<file path="config.mk">
export PLATFORM = ihp-sg13g2
export DESIGN_NAME = apb_uart_arbiter_flat
export DESIGN_NICKNAME = d
export VERILOG_FILES = /design/src/rtl/apb_uart_arbiter_if.sv /design/src/rtl/apb_uart_arbiter.sv /design/src/flat_wrapper.sv
export SDC_FILE = /design/constraint.sdc
export NUM_CORES = 1
export LEC_CHECK = 0
export ABC_CLOCK_PERIOD_IN_PS = 1130
export BUFFER_PORTS_ARGS = -buffer_cell sg13g2_buf_2
export CAP_MARGIN = 10
export CORE_MARGIN = 17
export CORE_UTILIZATION = 44
export DETAILED_ROUTE_END_ITERATION = 16
export PLACE_DENSITY_LB_ADDON = 0.08
export SETUP_SLACK_MARGIN = 0.2
export SLEW_MARGIN = 20
export SYNTH_ARGS = -nofsm -noshare
export SYNTH_HDL_FRONTEND = slang
export SYNTH_SLANG_ARGS = --single-unit
</file>
<file path="constraint.sdc">
create_clock -name PCLK -period 1.13 [get_ports PCLK]
set_clock_uncertainty 0.05 [all_clocks]
set_input_delay 0 -clock PCLK [delete_from_list [all_inputs] [get_ports PCLK]]
set_output_delay 0 -clock PCLK [all_outputs]
set_load 0.005 [all_outputs]
</file>
<file path="src/rtl/apb_uart_arbiter_if.sv">
// apb_uart_arbiter_if: command side of the shared MasterAPB plus the APB handshake seen on the bus
interface apb_uart_arbiter_if #(
   parameter int ADDR_W = 32,
   parameter int DATA_W = 32
);
   logic              m_transfer;
   logic              m_read_write;
   logic [ADDR_W-1:0] m_addr;
   logic [DATA_W-1:0] m_wdata;
   logic              PENABLE;
   logic              PREADY;
   logic [DATA_W-1:0] PRDATA;
   modport master (output m_transfer, m_read_write, m_addr, m_wdata, input PENABLE, PREADY, PRDATA);
   modport slave (input m_transfer, m_read_write, m_addr, m_wdata, output PENABLE, PREADY, PRDATA);
endinterface

</file>
<file path="src/rtl/apb_uart_arbiter.sv">
// apb_uart_arbiter: round-robin two-client front end for one MasterAPB, one transfer per grant, with timeout
module apb_uart_arbiter #(
   parameter int ADDR_W  = 32,
   parameter int DATA_W  = 32,
   parameter int TIMEOUT = 255,
   parameter int CNT_W   = 8
) (
   input  logic              PCLK,
   input  logic              PRESTn,
   input  logic              req0,
   input  logic              rw0,
   input  logic [ADDR_W-1:0] addr0,
   input  logic [DATA_W-1:0] wdata0,
   output logic              gnt0,
   output logic              done0,
   output logic              err0,
   output logic [DATA_W-1:0] rdata0,
   input  logic              req1,
   input  logic              rw1,
   input  logic [ADDR_W-1:0] addr1,
   input  logic [DATA_W-1:0] wdata1,
   output logic              gnt1,
   output logic              done1,
   output logic              err1,
   output logic [DATA_W-1:0] rdata1,
   apb_uart_arbiter_if.master m
);
   typedef enum logic [1:0] {IDLE, WAIT, RECOVER} state_t;
   state_t state, state_nx;
   logic last_gnt, cur, win, fire, tout, any_req;
   logic [CNT_W-1:0] timer;
   assign any_req = req0 || req1;
   assign win     = (req0 && req1) ? ~last_gnt : req1;
   assign fire    = m.PENABLE && m.PREADY;
   assign tout    = timer == CNT_W'(TIMEOUT - 1);
   // state register
   always_ff @(posedge PCLK or negedge PRESTn) begin
      if (!PRESTn) state <= IDLE;
      else state <= state_nx;
   end
   // next-state: grant on any request, leave WAIT on completion or timeout, one RECOVER cycle
   always_comb begin
      state_nx = state;
      case (state)
         IDLE:    state_nx = any_req ? WAIT : IDLE;
         WAIT:    state_nx = (fire || tout) ? RECOVER : WAIT;
         default: state_nx = IDLE;
      endcase
   end
   // registered outputs: latch winner fields on grant, report completion or abort to the owner only
   always_ff @(posedge PCLK or negedge PRESTn) begin
      if (!PRESTn) begin
         gnt0 <= 1'b0; done0 <= 1'b0; err0 <= 1'b0; rdata0 <= '0;
         gnt1 <= 1'b0; done1 <= 1'b0; err1 <= 1'b0; rdata1 <= '0;
         m.m_transfer <= 1'b0; m.m_read_write <= 1'b0; m.m_addr <= '0; m.m_wdata <= '0;
         last_gnt <= 1'b1; cur <= 1'b0; timer <= '0;
      end else begin
         gnt0 <= 1'b0; gnt1 <= 1'b0; done0 <= 1'b0; done1 <= 1'b0; err0 <= 1'b0; err1 <= 1'b0;
         case (state)
            IDLE: if (any_req) begin
               cur <= win;
               last_gnt <= win;
               timer <= '0;
               m.m_transfer <= 1'b1;
               m.m_read_write <= win ? rw1 : rw0;
               m.m_addr <= win ? addr1 : addr0;
               m.m_wdata <= win ? wdata1 : wdata0;
               gnt0 <= !win;
               gnt1 <= win;
            end
            WAIT: if (fire || tout) begin
               m.m_transfer <= 1'b0;
               if (cur) begin
                  done1 <= 1'b1;
                  err1 <= !fire;
                  if (!fire) rdata1 <= '0;
                  else if (!m.m_read_write) rdata1 <= m.PRDATA;
               end else begin
                  done0 <= 1'b1;
                  err0 <= !fire;
                  if (!fire) rdata0 <= '0;
                  else if (!m.m_read_write) rdata0 <= m.PRDATA;
               end
            end else timer <= timer + 1'b1;
            default: ;
         endcase
      end
   end
endmodule

</file>
<file path="src/flat_wrapper.sv">
// flat-port wrapper written by rule: the top's interface ports become plain ports
module apb_uart_arbiter_flat 
#(
   parameter int ADDR_W  = 32,
   parameter int DATA_W  = 32,
   parameter int TIMEOUT = 255,
   parameter int CNT_W   = 8
)
  (PCLK, PRESTn, req0, rw0, addr0, wdata0, gnt0, done0, err0, rdata0, req1, rw1, addr1, wdata1, gnt1, done1, err1, rdata1, m_m_transfer, m_m_read_write, m_m_addr, m_m_wdata, m_PENABLE, m_PREADY, m_PRDATA);
  apb_uart_arbiter_if #(.ADDR_W(ADDR_W), .DATA_W(DATA_W)) m_i ();
  input  logic PCLK;
  input  logic PRESTn;
  input  logic req0;
  input  logic rw0;
  input  logic [ADDR_W-1:0] addr0;
  input  logic [DATA_W-1:0] wdata0;
  output logic gnt0;
  output logic done0;
  output logic err0;
  output logic [DATA_W-1:0] rdata0;
  input  logic req1;
  input  logic rw1;
  input  logic [ADDR_W-1:0] addr1;
  input  logic [DATA_W-1:0] wdata1;
  output logic gnt1;
  output logic done1;
  output logic err1;
  output logic [DATA_W-1:0] rdata1;
  output wire logic [$bits(m_i.m_transfer)-1:0] m_m_transfer;
  output wire logic [$bits(m_i.m_read_write)-1:0] m_m_read_write;
  output wire logic [$bits(m_i.m_addr)-1:0] m_m_addr;
  output wire logic [$bits(m_i.m_wdata)-1:0] m_m_wdata;
  input wire logic [$bits(m_i.PENABLE)-1:0] m_PENABLE;
  input wire logic [$bits(m_i.PREADY)-1:0] m_PREADY;
  input wire logic [$bits(m_i.PRDATA)-1:0] m_PRDATA;
  assign m_m_transfer = m_i.m_transfer;
  assign m_m_read_write = m_i.m_read_write;
  assign m_m_addr = m_i.m_addr;
  assign m_m_wdata = m_i.m_wdata;
  assign m_i.PENABLE = m_PENABLE;
  assign m_i.PREADY = m_PREADY;
  assign m_i.PRDATA = m_PRDATA;
  apb_uart_arbiter #(.ADDR_W(ADDR_W), .DATA_W(DATA_W), .TIMEOUT(TIMEOUT), .CNT_W(CNT_W)) u_core (.PCLK(PCLK), .PRESTn(PRESTn), .req0(req0), .rw0(rw0), .addr0(addr0), .wdata0(wdata0), .gnt0(gnt0), .done0(done0), .err0(err0), .rdata0(rdata0), .req1(req1), .rw1(rw1), .addr1(addr1), .wdata1(wdata1), .gnt1(gnt1), .done1(done1), .err1(err1), .rdata1(rdata1), .m(m_i));
endmodule
</file>
# == After elaboration in Yosys (flattened, before gate mapping) ==
# Cells that the tools add are included.
# word_totals
out_inout_bits,136
inputBits,168
wordCells,69
register_bits,148
# op_classes
reduce_logical,13
n_mux,31
n_eq_ne,6
n_bitwise,2
addsub,1
# op_table
cell,n
$mux W32,4
$mux W1,21
$mux W8,2
$pmux W8 S2,1
$add A8 B1 Y8 const B,1
$eq A8 B8 Y1 const B,1
$reduce_and A4 Y1,2
$reduce_and A3 Y1,2
$ne A2 B1 Y1 const B,2
$ne A2 B2 Y1 const B,2
$pmux W2 S2,1
$eq A2 B1 Y1 const B,1
$logic_and A1 B1 Y1,2
$logic_not A1 Y1,2
$logic_not A2 Y1,1
$logic_or A1 B1 Y1,2
$mux W2,1
$not A1 Y1,2
$pmux W1 S2,1
$reduce_and A2 Y1,1
$reduce_bool A2 Y1,1

# == Depth between registers and ports, before layout ==
# Gate-level depths: netlist of run 1.
# depth
ltp_word,5
ltp_mapped,7
ltp_nobuf,5

# == Worst setup path after synthesis of run 1 ==
# OpenSTA, ideal clock, no wires.
# synth_timing
path_kind,register to register
start,register u_core.timer[2]
end,register u_core.rdata1[10]
path_stages_with_launch,7
arrival_ps,1046
setup_ps,122
period_less_slack_ps,1218
required_ps,958
path_slack_ps,-88
path_buffers,2
path_cell_list,dfrbpq_1 -> and4_2 -> nand4_1 -> buf_4 -> nor3_2 -> buf_8 -> o21ai_1
# synth_via
elab_chain_cells,3
# synth_rtl
item,line_no,source
start: declaration,apb_uart_arbiter.sv:31,logic [CNT_W-1:0] timer;
start signal: assignment,apb_uart_arbiter.sv:84,end else timer <= timer + 1'b1;
$eq A8 B8 Y1,apb_uart_arbiter.sv:35,assign tout = timer == CNT_W'(TIMEOUT - 1);
$logic_or A1 B1 Y1,apb_uart_arbiter.sv:71,WAIT: if (fire || tout) begin
$reduce_and A4 Y1 (no source line),-,
end signal: assignment,apb_uart_arbiter.sv:77,else if (!m.m_read_write) rdata1 <= m.PRDATA;
end: declaration,apb_uart_arbiter.sv:25,"output logic [DATA_W-1:0] rdata1,"
# No other way between the ends.
# A chain may end at the register's enable or synchronous reset.

# == Worst setup path after layout of run 1 ==
# layout_timing
start,register u_core.state[1]
end,register u_core.m.m_addr[8] (netlist name)
# layout_via
elab_chain_cells,2
# layout_rtl
item,line_no,source
start: declaration,apb_uart_arbiter.sv:29,"state_t state, state_nx;"
start signal: assignment,apb_uart_arbiter.sv:39,else state <= state_nx;
$logic_not A2 Y1,apb_uart_arbiter.sv:59,case (state)
$reduce_and A2 Y1 (no source line),-,
# No other way between the ends.

==> run_results.csv, run 1 <==
group,metric,value,unit
clock_tree,clockBufferDepth,3,
grt,use_metal2,0.355,
clock_tree,htreeDepth,5,
timing,layout_setup_ws,-22.8,ps
timing,hold_violations,0,
floorplan,nWellTaps,0,
finish,final_area,21000,sq um
timing,fin_crit_sh,1.02,
floorplan,fp.dieH,196,um
detailed_routing,drt-pass1-iter-count,5,
setup_path,cpMostUsedCell,"buf_8",
finish,fin_cells,1294,
clock_tree,clk_latency,370,ps
grt,antenna_found_initial,0,
grt,first_global_vias,7921,
clock_tree,cts_tree,"built",
floorplan,core,25700,sq um
timing,slew_violations,0,
synth,synthMostInstantiatedCell,"dfrbpq_1",
pwr,pwr_density_cell,1160,nW/um^2
place,place_hpwl,25400,um
detailed_routing,routedWlPerCell,32.0,um
timing,relSlewSlack,0.898,
pwr,clkPwrFrac,0.252,
finish,final_core_util,0.816,
timing,setup_violations,11,
finish,drive_gt1_frac,0.376,
pwr,power_switching,5.96,mW
status,status,"finished with violations",
place,gp_congestion,0.658,
synth,syn_area,11600,sq um
setup_path,crit_arrival,1320,ps
status,violations,"max-fanout violations, negative setup slack",
setup_path,endpoint_kind,"flop",
clock_tree,cts_buffers,49,
detailed_routing,viasPerCell,6.00,
timing,worst_pin_slew,256,ps
synth,synth_seq_cells,148,
floorplan,num_rows,42,
synth,avgSynthCellArea,17.7,sq um
grt,grt_use_total,0.140,
synth,yosysWarningCount,1,
hold_path,hp-class,"input pin to asynchronous set/reset pin",
setup_path,required,1300,ps
detailed_routing,antenna_left,0,
run,drv_cap,0,
finish,nets,1451,
timing,rsz0062_at_grt,"true",
timing,drv_fanout,1,
timing,period_needed,1150,ps
synth,synth_common_cells,"148 x dfrbpq_1, 134 x nand2_1, 131 x o21ai_1",
setup_path,crit_chain,"buf_2 > or2_1 > nor2_2 > nand2_2 > buf_8 > buf_16 > buf_8 > o21ai_1",
pwr,power_frac_seq,0.467,
synth,netlist_top_cells_area,"dfrbpq_1 63%, o21ai_1 10%, nand2_1 8.4%",
pwr,p_comb_frac,0.281,
finish,fill_cells,791,
pwr,vdd_drop_max,13900,uV
setup_path,crit_slowest_cell,"dfrbpq_2",
pwr,p_leak,574,nW
synth,synth_cell_types,28,
setup_path,worstPathBufferInverterCount,4,
clock_tree,cts_root_buf,"buf_8",
setup_path,slowest_delay,180,ps
synth,yosysTopAreaCellShare,0.626,
pwr,p_sw_frac,0.244,
setup_path,crit_family,"buffers and inverters",
synth,synthCells,653,
setup_path,critPathLaunchType,"flop",
place,dpl_cell_area,15200,sq um
floorplan,initial_core_util,0.451,
detailed_routing,drcViolationCount,0,
clock_tree,clock-sinks,148,
timing,final.setup.tns,-79.1,ps
finish,area_delta_synth_final,80.9,%
grt,use_metal4,0.0194,
synth,synth_nets,821,
detailed_routing,drt-total-wl,41400,um
pwr,intPower,18.4,mW
setup_path,crit_type,"flop to flop",
timing,hold_ws,28.9,ps
place,io_buffers,303,
grt,grt_pass1_wl,61200,um
grt,grt_max_degree,17,
floorplan,boundaryPins,304,
floorplan,die_x,196,um
setup_path,path_max_fanout,7,
detailed_routing,via_count,7762,
place,dpl.cell_count,1024,
detailed_routing,dr.first_iter.drc_count,638,
grt,grt-ovfl-total,0,
synth,synth_top_cell_by_area,"dfrbpq_1",
grt,grt_use_metal3,0.206,
synth,synth_top_flop_cell,"dfrbpq_1",
timing,fmax,0.867,GHz
clock_tree,cts.reportedPaths.clkPinSlew,30,ps
synth,ys_seq_area_frac,0.626,
grt,top_usage_layer,"Metal2",
floorplan,die_area,38500,sq um
finish,antenna_cells,0,
[cell families after synthesis]
family                    count (synthesis)  synth area share
DFF                                     148             0.626
AOI/OAI and AO/OA                       204             0.172
and+or+nand+nor                         178             0.123
buffers and inverters                   118            0.0732
xor gates and xnor gates                  5           0.00627
[path summary, 6_finish.rpt]
path,from,to,slack (ps),cells past startpoint
setup / recovery,u_core.state[1],u_core.m.m_addr[8],-20,8
hold / removal,PRESTn,u_core.rdata1[11],30,2
setup reg to reg,u_core.state[1],u_core.m.m_addr[8],-20,8
hold reg to reg,u_core.rdata0[7],u_core.rdata0[7],250,2
max in group asynchronous,PRESTn,u_core.m.m_addr[10],660,3
min in group PCLK,req1,u_core.timer[7],60,6
[registers in the layout, indices dropped and copies added, names as in the netlist]
signal,cells
u_core.m.m_addr,32
u_core.m.m_wdata,32
u_core.rdata0,32
u_core.rdata1,32
u_core.timer,8
u_core.state,2
u_core.cur,1
u_core.done0,1
u_core.done1,1
u_core.err0,1
u_core.err1,1
u_core.gnt0,1
u_core.gnt1,1
u_core.last_gnt,1
u_core.m.m_read_write,1
u_core.m.m_transfer,1
[placed cells by master, fill, tap and decap left out, types with 2 or more instances in the layout]
cell	netlist	final
a21o_1	6	5
nor4_2	2	4
buf_8	6	80
dfrbpq_2	0	5
o21ai_1	131	131
nand3_1	6	6
dlygate4sd3_1	0	166
nand2_1	134	125
nor3_2	2	4
nand2b_1	3	2
buf_2	7	328
buf_1	34	58
and2_1	3	3
a22oi_1	66	66
nand2_2	0	9
nor2_2	1	5
nand4_1	3	3
dfrbpq_1	148	143
buf_16	0	33
buf_4	1	12
xnor2_1	4	4
nor2b_1	2	2
inv_1	70	80
nor2_1	12	8
[timing repair]
item,4_1_cts,5_1_grt
pin swaps,40,20
setup endpoints to repair,143,148
hold endpoints to repair,134,2
hold buffers,165,1
resized for setup,107,17
setup buffers,37,5
[layer usage]
metal | vias to the layer above | wire length (um)
Metal5 | - | 59
Metal4 | 14 | 3390
Metal3 | 458 | 17500
Metal2 | 3690 | 20500
Metal1 | 3600 | -
[area by class of cell]
| type | instances | area [sq um] | share of cell area |
|---|---|---|---|
| sequential | 148 | 7260 | 0.346 |
| timing repair buffer | 627 | 8150 | 0.389 |
| clock buffer | 50 | 1510 | 0.0721 |
| inverter | 70 | 388 | 0.0185 |
| clock inverter | 12 | 65.3 | 0.00312 |
| multi-input combinational | 387 | 3580 | 0.171 |
[per-stage QoR]
step           worst slack (ps)  power, mW
2_1_floorplan             -55.3       13.3
3_3_place_gp              -86.2       16.3
3_5_place_dp               -117       16.4
4_1_cts                   -8.80       23.8
5_1_grt                   -96.7       25.3
6_report                  -22.8       24.4
[power by group through the flow]
stage	Combinational [mW]	Sequential (mW)	Clock, mW
6_report	6.86	11.4	6.14
5_1_grt	7.34	11.5	6.44
4_1_cts	6.41	11.3	6.12
3_5_place_dp	5.13	11.3	0
3_3_place_gp	4.99	11.3	0
2_1_floorplan	2.20	11.1	0
No activity file was read; power rests on OpenSTA's default activity.
==> run 2, diff against run 1 <==
PLACE_DENSITY = 0.84   (was default)
PLACE_DENSITY_LB_ADDON = default   (was 0.08)
==> run 2 against run 1 <==
Against the previous run: the flow still finishes with violations (max-fanout violations, negative setup slack); maximum frequency decreased by 10%; core utilization is 0.48 points lower; final cell count is 0.39% lower; combinational power increased by 3.9%; critical endpoint is now u_core.m.m_wdata[31]; highest routed layer unchanged; wire length is 16% higher; sequential share of layout area increased by 0.20 points; sequential power about the same; clock-buffer cell count did not move.
==> run_results.csv, run 2 (synthesis gave the netlist of run 1 again) <==
group,metric,value,unit
status,status,"finished with violations",
status,violations,"max-fanout violations, negative setup slack",
timing,slew_violations,0,
pwr,vdd_drop_max,16400,uV
setup_path,crit_type,"flop to flop",
finish,final_cell_mix,"329 x buf_2, 167 x dlygate4sd3_1, 144 x dfrbpq_1",
clock_tree,htreeDepth,5,
finish,antenna_cells,0,
timing,drv_fanout,1,
finish,drive_gt1_frac,0.366,
setup_path,endpoint_kind,"flop",
floorplan,nWellTaps,0,
floorplan,initial_core_util,0.451,
detailed_routing,drt-pass1-iter-count,5,
grt,grt_use_metal3,0.226,
floorplan,fp.dieH,196,um
detailed_routing,drcViolationCount,0,
timing,fmax,0.780,GHz
detailed_routing,antenna_left,0,
grt,top_usage_layer,"Metal2",
finish,final_common_cell,"buf_2",
timing,final.setup.tns,-2700,ps
finish,nets,1446,
timing,period_needed,1280,ps
setup_path,critPathLaunchType,"flop",
detailed_routing,dr.first_iter.drc_count,1058,
timing,layout_setup_ws,-153,ps
pwr,p_comb_frac,0.287,
grt,grt_use_total,0.152,
grt,first_global_vias,8072,
finish,final_core_util,0.811,
timing,rsz0062_at_grt,"true",
grt,use_metal2,0.373,
timing,hold_violations,0,
floorplan,boundaryPins,304,
pwr,pwr_density_cell,1190,nW/um^2
clock_tree,clockBufferDepth,3,
pwr,power_frac_seq,0.463,
grt,antenna_found_initial,0,
floorplan,core,25700,sq um
pwr,intPower,18.3,mW
pwr,power_switching,6.59,mW
timing,worst_pin_slew,268,ps
finish,fin_cells,1289,
clock_tree,cts_tree,"built",
setup_path,required,1280,ps
setup_path,path_max_fanout,8,
clock_tree,clock-sinks,148,
place,io_buffers,303,
pwr,clkPwrFrac,0.250,
detailed_routing,via_count,8268,
detailed_routing,routedWlPerCell,37.4,um
timing,setup_violations,84,
grt,use_metal4,0.0279,
grt,grt-ovfl-total,0,
detailed_routing,viasPerCell,6.41,
place,gp_congestion,0.664,
clock_tree,cts.reportedPaths.clkPinSlew,30,ps
finish,area_delta_synth_final,79.8,%
pwr,p_leak,582,nW
place,dpl.cell_count,1029,
run,drv_cap,0,
floorplan,die_x,196,um
floorplan,die_area,38500,sq um
grt,grt_pass1_wl,64900,um
timing,hold_ws,55.9,ps
clock_tree,clk_latency,370,ps
timing,relSlewSlack,0.893,
detailed_routing,drt-total-wl,48200,um
hold_path,hp-class,"input pin to flop",
pwr,p_sw_frac,0.265,
floorplan,num_rows,42,
timing,fin_crit_sh,1.14,
place,place_hpwl,25100,um
clock_tree,cts_buffers,49,
grt,grt_max_degree,17,
clock_tree,cts_root_buf,"buf_8",
setup_path,crit_arrival,1430,ps
[run 2: power by group through the flow]
| stage | Sequential (mW) | Clock [mW] | Combinational, mW |
|---|---|---|---|
| detailed placement | 11.3 | 0 | 5.01 |
| finish | 11.5 | 6.23 | 7.13 |
| floorplan | 11.1 | 0 | 2.20 |
| CTS | 11.3 | 6.11 | 5.94 |
| global route | 11.6 | 6.50 | 7.55 |
| global placement | 11.3 | 0 | 4.82 |
[run 2: worst max-delay path: stages (launching register included)]
cell	delay (ps)
dfrbpq_1	170
buf_2	90
or2_1	120
nor2_2	80
nand2_2	130
buf_2	130
buf_8	90
buf_16	80
o21ai_1	180
[run 2: what timing repair did]
action,in CTS,in global routing
endpoints found under the setup margin,145,149
setup buffers,13,18
hold endpoints to repair,145,0
pin swaps,31,40
resized for setup,85,45
hold buffers,167,0
[run 2: layer usage]
metal	vias to the layer above	routed length (um)
Metal2	3969	22100
Metal1	3575	-
Metal4	21	5830
Metal3	703	20100
Metal5	-	151
[run 2: cell type report]
class	instances	area [sq um]
Fill cell	773	4850
Clock buffer	50	1510
Multi-Input combinational cell	387	3560
Timing Repair Buffer	622	8040
Clock inverter	12	65.3
Inverter	70	396
Sequential cell	148	7260
[run 2: worst paths after layout]
| kind | from | end | slack [ps] | cells after the start |
|---|---|---|---|---|
| min in group asynchronous | PRESTn | u_core.m.m_transfer | 350 | 3 |
| max in group asynchronous | PRESTn | u_core.m.m_addr[18] | 250 | 4 |
| setup / recovery | u_core.state[1] | u_core.m.m_wdata[31] | -150 | 8 |
| hold reg to reg | u_core.rdata1[10] | u_core.rdata1[10] | 250 | 2 |
| setup reg to reg | u_core.state[1] | u_core.m.m_wdata[31] | -150 | 8 |
| hold / removal | m_PENABLE | u_core.done0 | 60 | 4 |
[run 2: stage by stage]
| step | power [mW] | area, sq um | setup slack (ps) |
|---|---|---|---|
| finish | 24.9 | 20800 | -153 |
| global route | 25.7 | 20800 | -214 |
| CTS | 23.3 | 20200 | -18.9 |
| detailed placement | 16.3 | 15200 | -68.7 |
| global placement | 16.1 | 15100 | -37.9 |
| floorplan | 13.3 | 11800 | -55.3 |
==> run 3, diff against run 2 <==
SETUP_SLACK_MARGIN = default   (was 0.2)
==> run 3 against run 2 <==
Against the previous run: the run still ends with max-fanout violations, negative setup slack unresolved; register-to-register slack gained 100 ps; worst hold slack lost 15 ps; final cell count shrank 1.2%; non-clock buffer count shrank 15; first-iteration DRC count shrank 17%; largest cell class unchanged; maximum frequency grew 8.4%; via count shrank 1.1%; final area shrank 3.5%; largest power group unchanged; flip-flop and latch count is the same; combinational power shrank 9.1%; die area is the same.
==> run_results.csv, run 3 (synthesis gave the netlist of run 1 again) <==
group,metric,value,unit
status,status,"finished with violations",
status,violations,"max-fanout violations, negative setup slack",
finish,final_core_util,0.783,
setup_path,required,1300,ps
finish,nets,1431,
timing,relSlewSlack,0.880,
detailed_routing,via_count,8181,
detailed_routing,drt-pass1-iter-count,5,
floorplan,initial_core_util,0.451,
finish,area_delta_synth_final,73.6,%
finish,fill_cells,807,
finish,final_common_cell,"buf_2",
setup_path,endpoint_kind,"flop",
grt,grt_use_total,0.149,
grt,first_global_vias,7773,
floorplan,core,25700,sq um
timing,drv_fanout,1,
grt,antenna_found_initial,0,
place,gp_congestion,0.662,
detailed_routing,drt-metal2-wl,21300,um
pwr,vdd_drop_max,25400,uV
clock_tree,cts_root_buf,"buf_8",
clock_tree,clockBufferDepth,3,
grt,grt_pass1_wl,63500,um
floorplan,nWellTaps,0,
grt,grt_max_degree,17,
finish,drive_gt1_frac,0.353,
setup_path,critPathLaunchType,"flop",
finish,final_cell_mix,"324 x buf_2, 167 x dlygate4sd3_1, 142 x dfrbpq_1",
detailed_routing,antenna_left,0,
detailed_routing,wl_metal4,5490,um
floorplan,die_x,196,um
hold_path,hp-class,"input pin to flop",
floorplan,num_rows,42,
timing,fmax,0.845,GHz
timing,layout_setup_ws,-53.1,ps
finish,final-seq-area,7260,sq um
clock_tree,clock-sinks,148,
timing,period_needed,1180,ps
clock_tree,cts_tree,"built",
timing,hold_violations,0,
detailed_routing,dr_wl_metal3,20200,um
timing,setup_violations,35,
place,io_buffers,303,
setup_path,crit_arrival,1360,ps
setup_path,path_max_fanout,7,
clock_tree,htreeDepth,5,
floorplan,boundaryPins,304,
timing,fin_crit_sh,1.05,
finish,multiInputGateArea,3520,sq um
timing,slew_violations,0,
detailed_routing,top_layer,"Metal5",
clock_tree,clk_latency,370,ps
timing,worst_pin_slew,302,ps
detailed_routing,viasPerCell,6.43,
detailed_routing,drcViolationCount,0,
finish,antenna_cells,0,
timing,rsz0062_at_grt,"true",
floorplan,fp.dieH,196,um
detailed_routing,dr.first_iter.drc_count,873,
clock_tree,cts_buffers,49,
detailed_routing,routedWlPerCell,37.3,um
place,preCtsSetupSlack,-53.7,ps
grt,grt-ovfl-total,0,
setup_path,reg2reg_slack,-50,ps
pwr,finalPower,24.2,mW
place,place_hpwl,25100,um
run,drv_cap,0,
pwr,pwr_density_cell,1210,nW/um^2
pwr,p_leak,615,nW
setup_path,crit_type,"flop to flop",
floorplan,die_area,38500,sq um
detailed_routing,drt-total-wl,47500,um
clock_tree,cts.reportedPaths.clkPinSlew,30,ps
[run 3: worst max-delay path, stage by stage (launching register included)]
cell and delay [ps]:
dfrbpq_1 180, and4_2 200, nand4_1 90, buf_4 110, nor3_2 90, buf_8 130
buf_16 80, o21ai_1 110
[run 3: final cells by class]
class | instances | share of cell area
inverters | 70 | 0.0189
multi-input cells | 387 | 0.175
flip-flops and latches | 148 | 0.361
clock buffers | 49 | 0.0748
repair buffers | 607 | 0.367
clock inverters | 12 | 0.00325
[run 3: timing repair]
action | CTS | global route
resized for setup | 14 | 59
hold buffers | 167 | 0
endpoints found under the setup margin | 53 | 129
pin swaps | 7 | 22
setup buffers | 9 | 15
hold endpoints to repair | 138 | 0
[run 3: worst paths after layout]
path,to,cells after the start,start
worst min-delay path,u_core.gnt1,4,req1
worst min register to register,u_core.rdata1[1],2,u_core.rdata1[1]
min in group asynchronous,u_core.rdata1[22],3,PRESTn
worst max register to register,u_core.rdata0[0],7,u_core.timer[4]
max in group asynchronous,u_core.m.m_wdata[19],4,PRESTn
worst max-delay path,u_core.rdata0[0],7,u_core.timer[4]
[run 3: power by group]
part,internal [mW],switching (mW)
Combinational,3.17,3.31
Clock,4.23,1.97
Sequential,10.4,1.17
Total,17.8,6.45
[run 3: stage by stage]
stage               std cells  instance area (sq um)  setup TNS (ps)  hold slack, ps
CTS                      1260                  19600            -116            8.25
finish                   1273                  20100            -516            41.0
detailed placement       1023                  15200            -334             121
floorplan                 653                  11600           -2140            45.6
global placement         1023                  15200          -0.211             116
global route             1273                  20100           -3210            37.6
[run 3: metal layers]
layer	vias up	global-route usage
Metal1	3552	-
Metal2	3844	0.365
Metal3	735	0.230
Metal4	50	0.0172
Metal5	-	0.000810
